**src/rtl/div_seq_ctrl.sv**
```systemverilog
// div_seq_ctrl: signed byte-stream sequencer wrapped around an unsigned restoring divider.
// Optional macro DIV_TRIVIAL_BYPASS_EN skips the divider when |divisor|==1 or dividend==0.
module div_seq_ctrl #(
    parameter int TIMEOUT_CYC = 16,
    parameter int CNT_W       = 5
) (
    input  logic       clk,
    input  logic       rst,
    input  logic [7:0] in_data,
    input  logic       in_valid,
    output logic       in_ready,
    output logic       div_start,
    output logic [7:0] div_a,
    output logic [7:0] div_b,
    input  logic [7:0] div_q,
    input  logic [7:0] div_r,
    input  logic       div_done,
    output logic [7:0] res_q,
    output logic [7:0] res_r,
    output logic [1:0] res_err,
    output logic       out_valid,
    input  logic       out_ready
);
    typedef enum logic [2:0] {S_IDLE, S_LOAD_B, S_CHECK, S_WAIT, S_FIX, S_OUT} state_t;

    localparam logic [1:0] ERR_OK   = 2'b00;
    localparam logic [1:0] ERR_DIV0 = 2'b01;
    localparam logic [1:0] ERR_OPND = 2'b10;
    localparam logic [1:0] ERR_TMO  = 2'b11;
    // WAIT lasts TIMEOUT_CYC cycles; the last one is where the counter reaches the limit.
    localparam logic [CNT_W-1:0] CNT_LAST = CNT_W'(TIMEOUT_CYC - 1);

    state_t           state_q, state_d;
    logic             s1_q, s1_d, s2_q, s2_d;
    logic             bad_q, bad_d;
    logic [7:0]       mag_a_q, mag_a_d, mag_b_q, mag_b_d;
    logic [7:0]       quo_q, quo_d, rem_q, rem_d;
    logic [7:0]       rq_q, rq_d, rr_q, rr_d;
    logic [1:0]       err_q, err_d;
    logic [CNT_W-1:0] cnt_q, cnt_d;
    logic             xfer;

    function automatic logic [7:0] neg8(input logic [7:0] v);
        return ~v + 8'd1;
    endfunction

    function automatic logic [7:0] mag8(input logic [7:0] v);
        return v[7] ? neg8(v) : v;
    endfunction

    assign in_ready  = (state_q == S_IDLE) || (state_q == S_LOAD_B);
    assign out_valid = (state_q == S_OUT);
    assign xfer      = in_valid && in_ready;
    assign div_a     = mag_a_q;
    assign div_b     = mag_b_q;
    assign res_q     = rq_q;
    assign res_r     = rr_q;
    assign res_err   = err_q;

    always_comb begin
        state_d   = state_q;
        s1_d      = s1_q;
        s2_d      = s2_q;
        bad_d     = bad_q;
        mag_a_d   = mag_a_q;
        mag_b_d   = mag_b_q;
        quo_d     = quo_q;
        rem_d     = rem_q;
        rq_d      = rq_q;
        rr_d      = rr_q;
        err_d     = err_q;
        cnt_d     = cnt_q;
        div_start = 1'b0;
        case (state_q)
            S_IDLE: begin
                if (xfer) begin
                    s1_d    = in_data[7];
                    mag_a_d = mag8(in_data);
                    bad_d   = (in_data == 8'h80);
                    state_d = S_LOAD_B;
                end
            end
            S_LOAD_B: begin
                if (xfer) begin
                    s2_d    = in_data[7];
                    mag_b_d = mag8(in_data);
                    bad_d   = bad_q || (in_data == 8'h80);
                    state_d = S_CHECK;
                end
            end
            S_CHECK: begin
                if (bad_q) begin
                    err_d   = ERR_OPND;
                    rq_d    = 8'd0;
                    rr_d    = 8'd0;
                    state_d = S_OUT;
                end else if (mag_b_q == 8'd0) begin
                    err_d   = ERR_DIV0;
                    rq_d    = 8'd0;
                    rr_d    = 8'd0;
                    state_d = S_OUT;
`ifdef DIV_TRIVIAL_BYPASS_EN
                end else if (mag_b_q == 8'd1) begin
                    quo_d   = mag_a_q;
                    rem_d   = 8'd0;
                    state_d = S_FIX;
                end else if (mag_a_q == 8'd0) begin
                    quo_d   = 8'd0;
                    rem_d   = 8'd0;
                    state_d = S_FIX;
`endif
                end else begin
                    div_start = 1'b1;
                    cnt_d     = '0;
                    state_d   = S_WAIT;
                end
            end
            S_WAIT: begin
                cnt_d = cnt_q + CNT_W'(1);
                if (div_done) begin
                    quo_d   = div_q;
                    rem_d   = div_r;
                    state_d = S_FIX;
                end else if (cnt_q == CNT_LAST) begin
                    err_d   = ERR_TMO;
                    rq_d    = 8'd0;
                    rr_d    = 8'd0;
                    state_d = S_OUT;
                end
            end
            S_FIX: begin
                // Truncated division: remainder follows the dividend's sign.
                rq_d    = (s1_q ^ s2_q) ? neg8(quo_q) : quo_q;
                rr_d    = s1_q ? neg8(rem_q) : rem_q;
                err_d   = ERR_OK;
                state_d = S_OUT;
            end
            S_OUT: begin
                if (out_ready) state_d = S_IDLE;
            end
            default: state_d = S_IDLE;
        endcase
    end

    always_ff @(posedge clk or negedge rst) begin
        if (!rst) begin
            state_q <= S_IDLE;
            s1_q    <= 1'b0;
            s2_q    <= 1'b0;
            bad_q   <= 1'b0;
            mag_a_q <= 8'd0;
            mag_b_q <= 8'd0;
            quo_q   <= 8'd0;
            rem_q   <= 8'd0;
            rq_q    <= 8'd0;
            rr_q    <= 8'd0;
            err_q   <= ERR_OK;
            cnt_q   <= '0;
        end else begin
            state_q <= state_d;
            s1_q    <= s1_d;
            s2_q    <= s2_d;
            bad_q   <= bad_d;
            mag_a_q <= mag_a_d;
            mag_b_q <= mag_b_d;
            quo_q   <= quo_d;
            rem_q   <= rem_d;
            rq_q    <= rq_d;
            rr_q    <= rr_d;
            err_q   <= err_d;
            cnt_q   <= cnt_d;
        end
    end
endmodule

```
**config.mk**
```make
export PLATFORM = asap7
export DESIGN_NAME = div_seq_ctrl
export DESIGN_NICKNAME = d
export VERILOG_FILES = /design/src/rtl/div_seq_ctrl.sv
export SDC_FILE = /design/constraint.sdc
export NUM_CORES = 1
export LEC_CHECK = 0
export BUFFER_PORTS_ARGS = -buffer_cell BUFx2_ASAP7_75t_R
export CORE_AREA = 2 2 11.9 12.1
export CORNER = WC
export DETAILED_ROUTE_END_ITERATION = 10
export DIE_AREA = 0 0 13.9 14.1
export PLACE_DENSITY = 0.81
export SLEW_MARGIN = 10
export SYNTH_ARGS = -nofsm -noshare
export SYNTH_HDL_FRONTEND = slang
export SYNTH_SLANG_ARGS = --single-unit
```
**constraint.sdc**
```tcl
# times in ps, capacitances in fF
create_clock -name clk -period 430 [get_ports clk]
set_clock_uncertainty 20 [all_clocks]
set_input_delay 129 -clock clk [delete_from_list [all_inputs] [get_ports clk]]
set_output_delay 129 -clock clk [all_outputs]
set_load 2 [all_outputs]
```
* After elaboration in Yosys (flattened, before gate mapping) *
Index checks and enable logic that the tools add are counted.

storage, ports and cells
  bits in registers = 61
  output and inout port bits = 37
  word-level logic and storage cells = 82

cells by class
  $add $sub $neg = 4
  equality and inequality tests = 16
  multiplexer cells = 31
  bitwise operators = 4
  reductions and logical operators = 15

operators with widths
  cell                   number
  $mux W8                7
  $pmux W8 S3            2
  $add A8 B1 Y8 const B  3
  $not A8 Y8             3
  $mux W3                7
  $pmux W3 S6            1
  $ne A2 B2 Y1 const B   6
  $mux W5                2
  $pmux W5 S2            1
  $eq A8 B8 Y1 const B   1
  $logic_not A8 Y1       1
  $mux W2                4
  $reduce_and A4 Y1      2
  $eq A3 B2 Y1 const B   2
  $eq A3 B3 Y1 const B   2
  $ne A3 B3 Y1 const B   2
  $pmux W2 S3            1
  $reduce_and A2 Y1      3
  $reduce_and A3 Y1      2
  $add A5 B1 Y5 const B  1
  $eq A5 B4 Y1 const B   1
  $mux W1                5
  $reduce_bool A2 Y1     2
  $eq A3 B1 Y1 const B   1
  other kinds (7)        8

* Longest topological paths before layout *
Gate-level depths: netlist (run 1).

  word-level depth = 5
  mapped depth = 7
  gate-level depth less buffers = 4

* Least setup slack after synthesis (run 1) *
OpenSTA, ideal clock, no wires.

  path type = register to register
  start point = register cnt_q[0]
  end point = register err_q[0] (netlist: res_err[0])
  library setup time = 10.9 ps
  data arrival time = 430.3 ps
  data required time = 399.1 ps
  slack = -31.2 ps
  stages on the path, launching flop included = 8
  buffers on the path = 3
  period minus slack after synthesis = 461.2 ps
  cell sequence = DFFASRHQNx1 > BUFx6f > OR4x2 > OR5x1 > AO32x1 > BUFx6f > AO32x1 > BUFx3

between the ends
  longest elaborated chain between the ends = 3

ends and longest elaborated chain
  element                      line  RTL
  start, declared              40    logic [CNT_W-1:0] cnt_q, cnt_d;
  start signal, assigned       171   cnt_q <= cnt_d;
  $eq A5 B4 Y1                 124   end else if (cnt_q == CNT_LAST) begin
  $ne A2 B2 Y1 (no line)       n/a
  $reduce_and A4 Y1 (no line)  n/a
  end signal, assigned         170   err_q <= err_d;
  end, declared                39    logic [1:0] err_q, err_d;

Every way passes these cells.
A chain may end at the register's enable or synchronous reset.

* Worst setup path after layout (run 1) *
  start point = register state_q[0]
  end point = output div_start

between the ends
  longest elaborated chain between the ends = 2

ends and longest elaborated chain
  element                 line  RTL
  start, declared         33    state_t state_q, state_d;
  start signal, assigned  160   state_q <= state_d;
  $eq A3 B2 Y1            74    case (state_q)
  $mux W1                 74
  end, declared           12    output logic div_start,

Every way passes these cells.

==> metrics.md, run 1 <==
| Metric | Value |
|---|---|
| Placed Cells | `526` |
| Clock root buffer | `BUFx2` |
| # DRC | `0` |
| Max-slew headroom | `0.570` |
| FF-to-FF path depth | `13` |
| CTS HTree Levels | `3` |
| Sink Count | `slightly above 60` |
| Crit path launch | `state_q[0]` |
| Fmax | `between 1500 and 2000 MHz` |
| CP Max Fanout | `4` |
| Pre-CTS setup slack | `around 18 ps` |
| Post-synth ARST share | `1.00` |
| Fin crit share | `1.17` |
| Vias per Instance | `6.15` |
| CP Class | `flop to output pin` |
| Clock Latency Late Sink | `a little over 90 ps` |
| GRT Total Usage | `0.0598` |
| Placed Area | `between 50 and 60 um^2` |
| Final Max Tran Viols | `0` |
| Fillers | `510` |
| Max cap viols | `0` |
| Outcome | `finished, violations left` |
| # diodes | `0` |
| Share of layout cells above drive strength 1 | `0.382` |
| Largest net degree at the start of global routing | `around 50` |
| Number of global-route vias before repair | `between 3000 and 4000` |
| Synth top area share | `0.481` |
| Yosys warns | `1` |
| Startpoint types | `flop` |
| RR Endpoint | `state_q[1]` |
| Commonest cells post-synth | `DFFASRHQNx1 (61), INVx1 (45), AO21x1 (31), NOR2x1 (31), BUFx2 (15)` |
| Worst EP arrival | `approximately 350 ps` |
| Pwr per Cell Area | `roughly 12000 nW/um^2` |
| Top_reg_cell synth | `DFFASRHQNx1` |
| WL/cell | `between 1.5 and 2 um` |
| Final Cell Area | `60.7 um^2` |
| Cells along the critical path | `NAND2x1, AOI21x1, NAND2x1, INVx1, BUFx3` |
| Hold Path Class | `input pin to asynchronous set/reset pin` |
| Maximum vdd drop | `between 4 and 5 mV` |
| Least-Margin Pin Slew | `138 ps` |
| DR vias | `3436` |
| Flop-to-flop setup slack | `-53 ps` |
| Largest cells by area after synthesis | `DFFASRHQNx1 (48%), AO21x1 (5.6%), NOR2x1 (5.6%)` |
| Nets@finish | `approximately 510` |
| Final cell count without fillers | `about 560` |
| Post-Syn Area per Cell | `~0.15 um^2` |
| Synth Instances | `around 330` |
| Fin. Hold Viols | `0` |
| Die Height | `roughly 14 um` |
| Layout area overhead | `26.1%` |
| Detailed placement HPWL | `between 700 and 800 um` |
| Yosys top cell by area | `DFFASRHQNx1` |
| Die Width | `13.9 um` |
| Initial DRC Count | `74` |
| Port Buffer Count | `65` |
| Row count | `36` |
| Seq cells post-synth | `61` |
| Slowest Stage Delay on Critical Path | `~120 ps` |
| Mapped Area | `about 48 um^2` |
| Core area | `95.5 um^2` |
| Most frequent CP cell | `NAND2x1` |
| Die area | `196 um^2` |
| Ports | `66` |
| Post-Route Utilization | `0.635` |
| Initial core utilization | `0.503` |
| Crit-path leading delay family | `flip-flops` |
| Yosys cell types | `32` |
| Fin worst setup slack | `-71.3 ps` |
| CTS tree | `done` |
| Final wirelength | `around 960 um` |
| Crit Reg-Reg Startpoint | `state_q[2]` |
| # setup viols final | `8` |
| CP max-delay cell | `DFFASRHQNx1` |
| Fin crit period | `between 500 and 600 ps` |
| Remaining Overflow, GRT | `0` |
| Worst Path Required | `281 ps` |
| Worst-path clk slew | `~46 ps` |
| Register area share after synthesis | `0.481` |
| First-pass DRT Iterations | `2` |
| Top-count cell post-synth | `DFFASRHQNx1` |
| Buf/Inv on CP | `2` |
| Crit path capture | `div_start` |
| Inserted Clock Buffers | `9` |
| Crit end category | `output pin` |
| RSZ-0062 raised after global routing | `yes` |
| Routability cong. | `~0.54` |
| Failing checks | `negative setup slack` |
| Antenna Nets Post-Route | `0` |
| P_leak | `between 500 and 600 nW` |
| Crit. path cell count | `5` |
| Max clock buf depth | `2` |
| First-pass GRT wire length | `1530 um` |
## per-layer routing
layer  up-vias  track usage  wire, um
M1        1339            -         -
M3         175        0.114       447
M7           -            0         0
M5           0       0.0204        41
M2        1886        0.127       357
M4          36       0.0332       117
M6           0            0         0
## cells in the final DEF, fill, tap and decap left out, types with 2 or more instances in the layout
| cell type | instances |
|---|---|
| BUFx2 | 104 |
| DFFASRHQNx1 | 61 |
| TIEHIx1 | 61 |
| INVx1 | 42 |
| NOR2x1 | 31 |
| AO21x1 | 31 |
| OA21x2 | 13 |
| OR3x1 | 12 |
| OAI21x1 | 12 |
| AND3x1 | 11 |
| XNOR2x2 | 11 |
| BUFx3 | 11 |
| NAND2x1 | 10 |
| AO32x1 | 10 |
| AO22x2 | 10 |
| AND2x2 | 9 |
| AOI21x1 | 7 |
| BUFx6f | 5 |
| AND4x1 | 4 |
| XOR2x2 | 4 |
| INVx2 | 3 |
| BUFx8 | 3 |
| NAND2x2 | 2 |
| AND2x4 | 2 |
| OR5x1 | 2 |
| AND5x1 | 2 |
| OA211x2 | 2 |
| AOI22x1 | 2 |
## cell type report
class | count | area (um^2) | share of cell area
flip-flops and latches | 61 | 23.1 | 0.381
multi-input cells | 195 | 20.8 | 0.342
tie cells | 61 | 2.67 | 0.0440
clock buffers | 13 | 1.25 | 0.0207
repair buffers | 111 | 8.66 | 0.143
inverters | 45 | 2.01 | 0.0332
well taps | 72 | 2.10 | 0.0346
clock inverters | 1 | 0.0729 | 0.00120
## what timing repair did
| action | CTS | global route |
|---|---|---|
| endpoints found under the setup margin | 3 | 23 |
| pin swaps | 3 | 2 |
| hold buffers | 0 | 1 |
| setup buffers | 14 | 7 |
| hold endpoints to repair | 0 | 3 |
| gates resized for setup | 9 | 13 |
## through the flow
step / power, W / hold WS [ps] / setup TNS [ps]
floorplan: 0.000572 / 80.8 / -511
global placement: 0.000625 / 79.5 / 0
detailed placement: 0.000631 / 80.2 / 0
CTS: 0.000732 / 4.35 / -309
global route: 0.000771 / 21.8 / -432
finish: 0.000737 / 31.4 / -309
## kinds of logic (layout without fill, tap and decap cells)
group	count (synthesis)	count (layout)	share of synthesized area
other	1	61	0.000910
XOR/XNOR	15	15	0.0500
buffers and inverters	72	170	0.0916
AO/OA/AOI/OAI	89	89	0.203
flip-flops	61	61	0.481
AND/OR/NAND/NOR	91	91	0.173
## power by group
part	total (W)	internal [W]	switching (W)
clock network	0.0000810	0.0000372	0.0000438
logic	0.000407	0.000216	0.000191
registers	0.000249	0.000211	0.0000384
total	0.000737	0.000463	0.000274
## how the worst min path moves through the flow
| stage | slack (ps) | end | depth (start not counted) |
|---|---|---|---|
| finish | 31 | quo_q[6] | 2 |
| floorplan | 81 | bad_q | 0 |
| global route | 22 | quo_q[6] | 2 |
| CTS | 4 | res_err[0] | 1 |
| detailed placement | 80 | res_r[7] | 2 |
| global placement | 79 | res_q[4] | 2 |
## state kept, by name (all words and copies together), names as in the netlist
register / cells
rem_q: 8
res_q: 8
s1_q: 1
s2_q: 1
quo_q: 8
res_r: 8
res_err: 2
cnt_q: 5
bad_q: 1
div_b: 8
div_a: 8
state_q: 3
## worst reg2reg max path, stage delays in order, from the launching register on
cell and delay (ps):
DFFASRHQNx1 117, BUFx2 44, BUFx3 31, NAND2x2 20, INVx2 16, BUFx2 29, BUFx2 28, BUFx2 28
BUFx2 28, BUFx2 27, BUFx2 27, BUFx2 29, AOI22x1 22, AOI22x1 19
No activity file was read; power rests on OpenSTA's default activity.
==> run 2, diff against run 1 <==
SETUP_SLACK_MARGIN = 40.0   (was default)
==> run 2 against run 1 <==
Against the previous run:
- the flow still finishes with violations (negative setup slack)
- clock-buffer cell count is 2 lower
- total power grew 13%
- core utilization up 5.5 points
- register-to-register slack gained 49 ps
- critical path type unchanged
==> metrics.md, run 2 (same netlist as run 1, synthesis figures left out) <==
| Metric | Value |
|---|---|
| First-pass DRT Iterations | `3 (was 2)` |
| RSZ-0062 raised after global routing | `yes (unchanged)` |
| Row count | `36 (unchanged)` |
| Core area | `95.5 um^2 (unchanged)` |
| GRT M4 Usage | `0.0342 (was 0.0332)` |
| Remaining Overflow, GRT | `0 (unchanged)` |
| Worst EP arrival | `355 ps (was 352 ps)` |
| Sink Count | `61 (unchanged)` |
| Die Height | `14.1 um (unchanged)` |
| Ports | `66 (unchanged)` |
| Fin crit period | `504 ps (was 501 ps)` |
| Share of layout cells above drive strength 1 | `0.467 (was 0.382)` |
| # diodes | `0 (unchanged)` |
| Final Max Tran Viols | `0 (unchanged)` |
| Comb pwr share | `0.587 (was 0.552)` |
| DR vias | `3680 (was 3436)` |
| Port Buffer Count | `65 (unchanged)` |
| Failing checks | `negative setup slack (unchanged)` |
| Slowest Stage Delay on Critical Path | `108 ps (was 124 ps)` |
| First-pass GRT wire length | `1600 um (was 1530 um)` |
| Final wirelength | `1100 um (was 963 um)` |
| Clock root buffer | `BUFx2 (unchanged)` |
| Initial DRC Count | `126 (was 74)` |
| Die area | `196 um^2 (unchanged)` |
| Multi-input logic area | `22.1 um^2 (was 20.8 um^2)` |
| Hold Path Class | `input pin to asynchronous set/reset pin (unchanged)` |
| Max clock buf depth | `2 (unchanged)` |
| Maximum vdd drop | `4.88 mV (was 4.30 mV)` |
| Buf/Inv on CP | `3 (was 2)` |
| Initial core utilization | `0.503 (unchanged)` |
| Cells along the critical path | `INVx1, AND2x6, NAND2x1, INVx1, BUFx3 (was NAND2x1, AOI21x1, NAND2x1, INVx1, BUFx3)` |
| Detailed placement HPWL | `749 um (was 744 um)` |
| CTS HTree Levels | `3 (unchanged)` |
| Max cap viols | `0 (unchanged)` |
| CP max-delay cell | `DFFASRHQNx1 (unchanged)` |
| # DRC | `0 (unchanged)` |
| M2 global-route usage | `0.124 (was 0.127)` |
| Inserted Clock Buffers | `9 (unchanged)` |
| Layout area overhead | `37.1% (was 26.1%)` |
| Most frequent CP cell | `INVx1 (was NAND2x1)` |
| Clock group share of total power | `0.111 (was 0.110)` |
| Switching power | `0.000313 W (was 0.000274 W)` |
| Least-Margin Pin Slew | `122 ps (was 138 ps)` |
| Register area | `23.1 um^2 (unchanged)` |
| CP Class | `flop to output pin (unchanged)` |
| Hold buffers post-CTS | `0 (unchanged)` |
| Max-slew headroom | `0.620 (was 0.570)` |
| Layer with the highest usage | `M3 (was M2)` |
| Fin crit share | `1.17 (about the same)` |
| Antenna Nets Post-Route | `0 (unchanged)` |
| Post-Route Utilization | `0.690 (was 0.635)` |
| Number of global-route vias before repair | `3263 (was 3217)` |
| Crit end category | `output pin (unchanged)` |
| Sw Share | `0.376 (was 0.371)` |
| Pwr per Cell Area | `12600 nW/um^2 (was 12200 nW/um^2)` |
| CP Max Fanout | `6 (was 4)` |
| M3 Use GR | `0.126 (was 0.114)` |
| Outcome | `finished, violations left (unchanged)` |
| Startpoint types | `flop (unchanged)` |
| Commonest non-fill, non-tap cells in the layout | `BUFx2 (86), DFFASRHQNx1 (61), TIEHIx1 (61) (was BUFx2 (104), DFFASRHQNx1 (61), TIEHIx1 (61))` |
| Internal power | `0.000518 W (was 0.000463 W)` |
| Fmax | `1980 MHz (was 1990 MHz)` |
| Crit-path leading delay family | `flip-flops (unchanged)` |
| Commonest non-fill, non-tap cell in the layout | `BUFx2 (unchanged)` |
| GRT Total Usage | `0.0627 (was 0.0598)` |
| CTS tree | `done (unchanged)` |
| P_leak | `695 nW (was 566 nW)` |
| Fin. Hold Viols | `0 (unchanged)` |
| Seq pwr share | `0.302 (was 0.338)` |
| Routability cong. | `0.540 (was 0.542)` |
| # setup viols final | `7 (was 8)` |
| Largest net degree at the start of global routing | `33 (was 51)` |
| WL/cell | `1.87 um (was 1.72 um)` |
| Fillers | `444 (was 510)` |
| Worst-path clk slew | `56 ps (was 46 ps)` |
| Worst Path Required | `281 ps (about the same)` |
| Die Width | `13.9 um (unchanged)` |
| Fin worst setup slack | `-74.1 ps (was -71.3 ps)` |
| Nets@finish | `540 (was 513)` |
| Vias per Instance | `6.26 (was 6.15)` |
| Pre-CTS setup slack | `16.2 ps (was 17.7 ps)` |
| Clock Latency Late Sink | `98 ps (was 91 ps)` |
run 2: cell count changes in the layout (fill, tap and decap cells not counted), sizes merged:
| cell | change |
|---|---|
| BUF | +25 |
| INV | +4 |
run 2: cell type report:
| class | count | area share |
|---|---|---|
| inverter | 45 | 0.0316 |
| sequential | 61 | 0.351 |
| tie | 61 | 0.0405 |
| clock inverter | 5 | 0.00752 |
| timing repair buffer | 138 | 0.187 |
| tap | 72 | 0.0318 |
| clock buffer | 11 | 0.0161 |
| multi-input combinational | 195 | 0.335 |
run 2: path summary, 6_finish.rpt:
kind,start,slack [ps],endpoint,cells past startpoint
max in group asynchronous,rst,256,div_b[1],2
min,rst,9,state_q[0],1
max,state_q[1],-74,div_start,5
max reg2reg,cnt_q[0],-4,res_q[5],5
min reg2reg,res_err[1],79,res_err[1],2
min in group clk,div_r[4],31,rem_q[4],2
run 2: metal layers:
metal	share of wire	routed length, um
M7	0	0
M6	0	0
M5	0.038	42
M4	0.13	146
M3	0.52	573
M2	0.31	335
run 2: repair_timing:
action | CTS | global route
endpoints found under the hold margin | 0 | 0
gates cloned | 3 | 3
pin swaps | 5 | 24
gates resized for setup | 44 | 62
setup buffers | 22 | 21
setup endpoints to repair | 72 | 77
run 2: power by group through the flow:
stage,Sequential [W],Combinational [W],Clock (W)
2_1_floorplan,0.000253,0.000324,0
3_3_place_gp,0.000253,0.000372,0
3_5_place_dp,0.000254,0.000377,0
4_1_cts,0.000249,0.000423,0.0000916
5_1_grt,0.000255,0.000512,0.0000962
6_report,0.000251,0.000488,0.0000920
run 2: stage by stage:
step	instance area, um^2	std cells	hold WS [ps]	setup TNS (ps)	total power (W)
floorplan	51.0	389	80.8	-511	0.000577
global placement	57.3	523	79.6	0	0.000625
detailed placement	57.3	523	80.4	0	0.000631
CTS	61.4	564	10.4	-233	0.000764
global route	65.9	588	3.96	-356	0.000864
finish	65.9	588	8.66	-224	0.000831
run 2: worst reg2reg max path, stage by stage (launching register included):
cell	delay, ps
DFFASRHQNx1	105
OR4x2	75
OR5x1	72
AO32x1	67
BUFx3	46
AO32x1	46
==> run 3, diff against run 2 <==
CORE_AREA = 1 1 10.9 11.1   (was 2 2 11.9 12.1)
DIE_AREA = 0 0 11.9 12.1   (was 0 0 13.9 14.1)
==> run 3 against run 2 <==
Against the previous run:
- the run still ends with negative setup slack unresolved
- non-clock buffer count is 22 higher
- first-iteration DRC count is 7.1% higher
- global-route usage is 2.0 points higher
- die area is 27% lower
- setup slack better by 4.2 ps
- combinational power is 4% higher
- critical path depth stayed put
- final area is 2.1% higher
- sequential share of layout area is 0.73 points lower
- cell count is 3.9% higher
- sequential power is 2% lower
- maximum frequency is 0.85% higher
==> metrics.md, run 3 (same netlist as run 1, synthesis figures left out) <==
| Metric | Value |
|---|---|
| Clock Latency Late Sink | `96 ps (was 98 ps)` |
| Antenna Nets Post-Route | `0 (unchanged)` |
| RSZ-0062 raised after global routing | `yes (unchanged)` |
| Die Width | `11.9 um (was 13.9 um)` |
| Seq pwr share | `0.292 (was 0.302)` |
| CP Class | `flop to output pin (unchanged)` |
| Sink Count | `61 (unchanged)` |
| CP Max Fanout | `3 (was 6)` |
| Least-Margin Pin Slew | `125 ps (was 122 ps)` |
| Post-Route Utilization | `0.686 (was 0.690)` |
| Worst-path clk slew | `46 ps (was 56 ps)` |
| WL/cell | `1.64 um (was 1.87 um)` |
| Max clock buf depth | `2 (unchanged)` |
| Internal power | `0.000541 W (was 0.000518 W)` |
| Commonest non-fill, non-tap cells in the layout | `BUFx2 (107), DFFASRHQNx1 (61), TIEHIx1 (61) (was BUFx2 (86), DFFASRHQNx1 (61), TIEHIx1 (61))` |
| P_leak | `717 nW (was 695 nW)` |
| Final wirelength | `1010 um (was 1100 um)` |
| Slowest Stage Delay on Critical Path | `121 ps (was 108 ps)` |
| # diodes | `0 (unchanged)` |
| Number of global-route vias before repair | `3459 (was 3263)` |
| Startpoint types | `flop (unchanged)` |
| Most frequent CP cell | `NAND2x1 (was INVx1)` |
| Initial core utilization | `0.490 (was 0.503)` |
| Layout area overhead | `40.1% (was 37.1%)` |
| Share of layout cells above drive strength 1 | `0.475 (was 0.467)` |
| Comb pwr share | `0.597 (was 0.587)` |
| Fillers | `469 (was 444)` |
| Fin crit period | `500 ps (was 504 ps)` |
| Failing checks | `negative setup slack (unchanged)` |
| DR vias | `3815 (was 3680)` |
| Port Buffer Count | `65 (unchanged)` |
| Core area | `98.2 um^2 (was 95.5 um^2)` |
| Row count | `37 (was 36)` |
| Nets@finish | `562 (was 540)` |
| GRT Total Usage | `0.0826 (was 0.0627)` |
| CTS HTree Levels | `3 (unchanged)` |
| Pwr per Cell Area | `12600 nW/um^2 (about the same)` |
| Ports | `66 (unchanged)` |
| CTS tree | `done (unchanged)` |
| Fin worst setup slack | `-69.8 ps (was -74.1 ps)` |
| Worst Path Required | `281 ps (about the same)` |
| # DRC | `0 (unchanged)` |
| Fin. Hold Viols | `0 (unchanged)` |
| Largest net degree at the start of global routing | `38 (was 33)` |
| Fin crit share | `1.16 (was 1.17)` |
| Hold Path Class | `input pin to asynchronous set/reset pin (unchanged)` |
| Die area | `144 um^2 (was 196 um^2)` |
| Clock group share of total power | `0.111 (about the same)` |
| Inserted Clock Buffers | `9 (unchanged)` |
| Maximum vdd drop | `5.16 mV (was 4.88 mV)` |
| Max-slew headroom | `0.611 (was 0.620)` |
| Die Height | `12.1 um (was 14.1 um)` |
| Remaining Overflow, GRT | `0 (unchanged)` |
| Crit end category | `output pin (unchanged)` |
| Commonest non-fill, non-tap cell in the layout | `BUFx2 (unchanged)` |
| Routability cong. | `0.521 (was 0.540)` |
| Detailed placement HPWL | `681 um (was 749 um)` |
| Switching power | `0.000305 W (was 0.000313 W)` |
| # setup viols final | `14 (was 7)` |
| Sw Share | `0.360 (was 0.376)` |
| Clock root buffer | `BUFx2 (unchanged)` |
| Initial DRC Count | `135 (was 126)` |
| Max cap viols | `0 (unchanged)` |
| Hold WS | `12.8 ps (was 8.66 ps)` |
| Vias per Instance | `6.24 (was 6.26)` |
| Cells along the critical path | `NAND2x1, AOI21x1, NAND2x1, INVx1, BUFx3 (was INVx1, AND2x6, NAND2x1, INVx1, BUFx3)` |
| CP max-delay cell | `DFFASRHQNx1 (unchanged)` |
| Worst EP arrival | `351 ps (was 355 ps)` |
| Final Max Tran Viols | `0 (unchanged)` |
| Fmax | `2000 MHz (was 1980 MHz)` |
| First-pass DRT Iterations | `3 (unchanged)` |
| Outcome | `finished, violations left (unchanged)` |
| First-pass GRT wire length | `1550 um (was 1600 um)` |
-- run 3: cell types whose count changed in the layout (fill, tap and decap cells not counted), moves of 6 or more --
cell	before	now
BUFx2	86	107
NOR2x1	17	26
NOR2x2	14	5
BUFx3	45	39
BUFx6f	11	21
-- run 3: path summary, 6_finish.rpt --
path / startpoint / end / slack, ps / depth (start not counted)
max: state_q[0] / div_start / -70 / 5
min: rst / state_q[0] / 13 / 1
max reg2reg: state_q[1] / res_r[5] / -9 / 7
min reg2reg: res_err[0] / res_err[0] / 82 / 2
max in group asynchronous: rst / rem_q[5] / 245 / 2
min in group clk: div_r[0] / rem_q[0] / 35 / 2
-- run 3: what timing repair did --
item,CTS,global route
pin swaps,3,23
setup buffers,35,34
hold buffers,0,0
gates resized for setup,48,60
endpoints found under the setup margin,69,60
-- run 3: layout make-up --
class | count | area [um^2] | area share
Clock buffer | 13 | 1.44 | 0.0214
Multi-Input combinational cell | 195 | 21.6 | 0.321
Clock inverter | 2 | 0.146 | 0.00216
Tap cell | 74 | 2.16 | 0.0320
Tie cell | 61 | 2.67 | 0.0396
Sequential cell | 61 | 23.1 | 0.343
Timing Repair Buffer | 160 | 14.1 | 0.209
Inverter | 45 | 2.13 | 0.0316
-- run 3: critical path: cells and delay by family, from the launching register on --
kind / cells / cell delay (ps)
flops: 1 / 121
simple gates: 2 / 63
compound gates: 1 / 27
buf+inv: 2 / 44
-- run 3: through the flow --
stage,setup WS [ps],total power [W],TNS [ps],area (um^2),instances
floorplan,-31.2,0.000577,-511,51.0,389
global placement,20.3,0.000623,0,57.4,527
detailed placement,14.3,0.000629,0,57.4,527
CTS,-65.3,0.000775,-197,62.5,577
global route,-87.0,0.000879,-487,67.3,611
finish,-69.8,0.000847,-263,67.3,611
-- run 3: metal layers --
| layer | routed length [um] | GRT usage |
|---|---|---|
| M2 | 328 | 0.175 |
| M3 | 539 | 0.172 |
| M4 | 109 | 0.0259 |
| M5 | 28 | 0.0316 |
| M6 | 0 | 0 |
| M7 | 0 | 0 |
-- run 3: power groups by stage --
stage / Clock, W / Combinational, W / Sequential (W)
global route: 0.0000986 / 0.000529 / 0.000251
detailed placement: 0 / 0.000377 / 0.000251
finish: 0.0000943 / 0.000506 / 0.000247
floorplan: 0 / 0.000324 / 0.000253
CTS: 0.0000935 / 0.000435 / 0.000246
global placement: 0 / 0.000373 / 0.000250
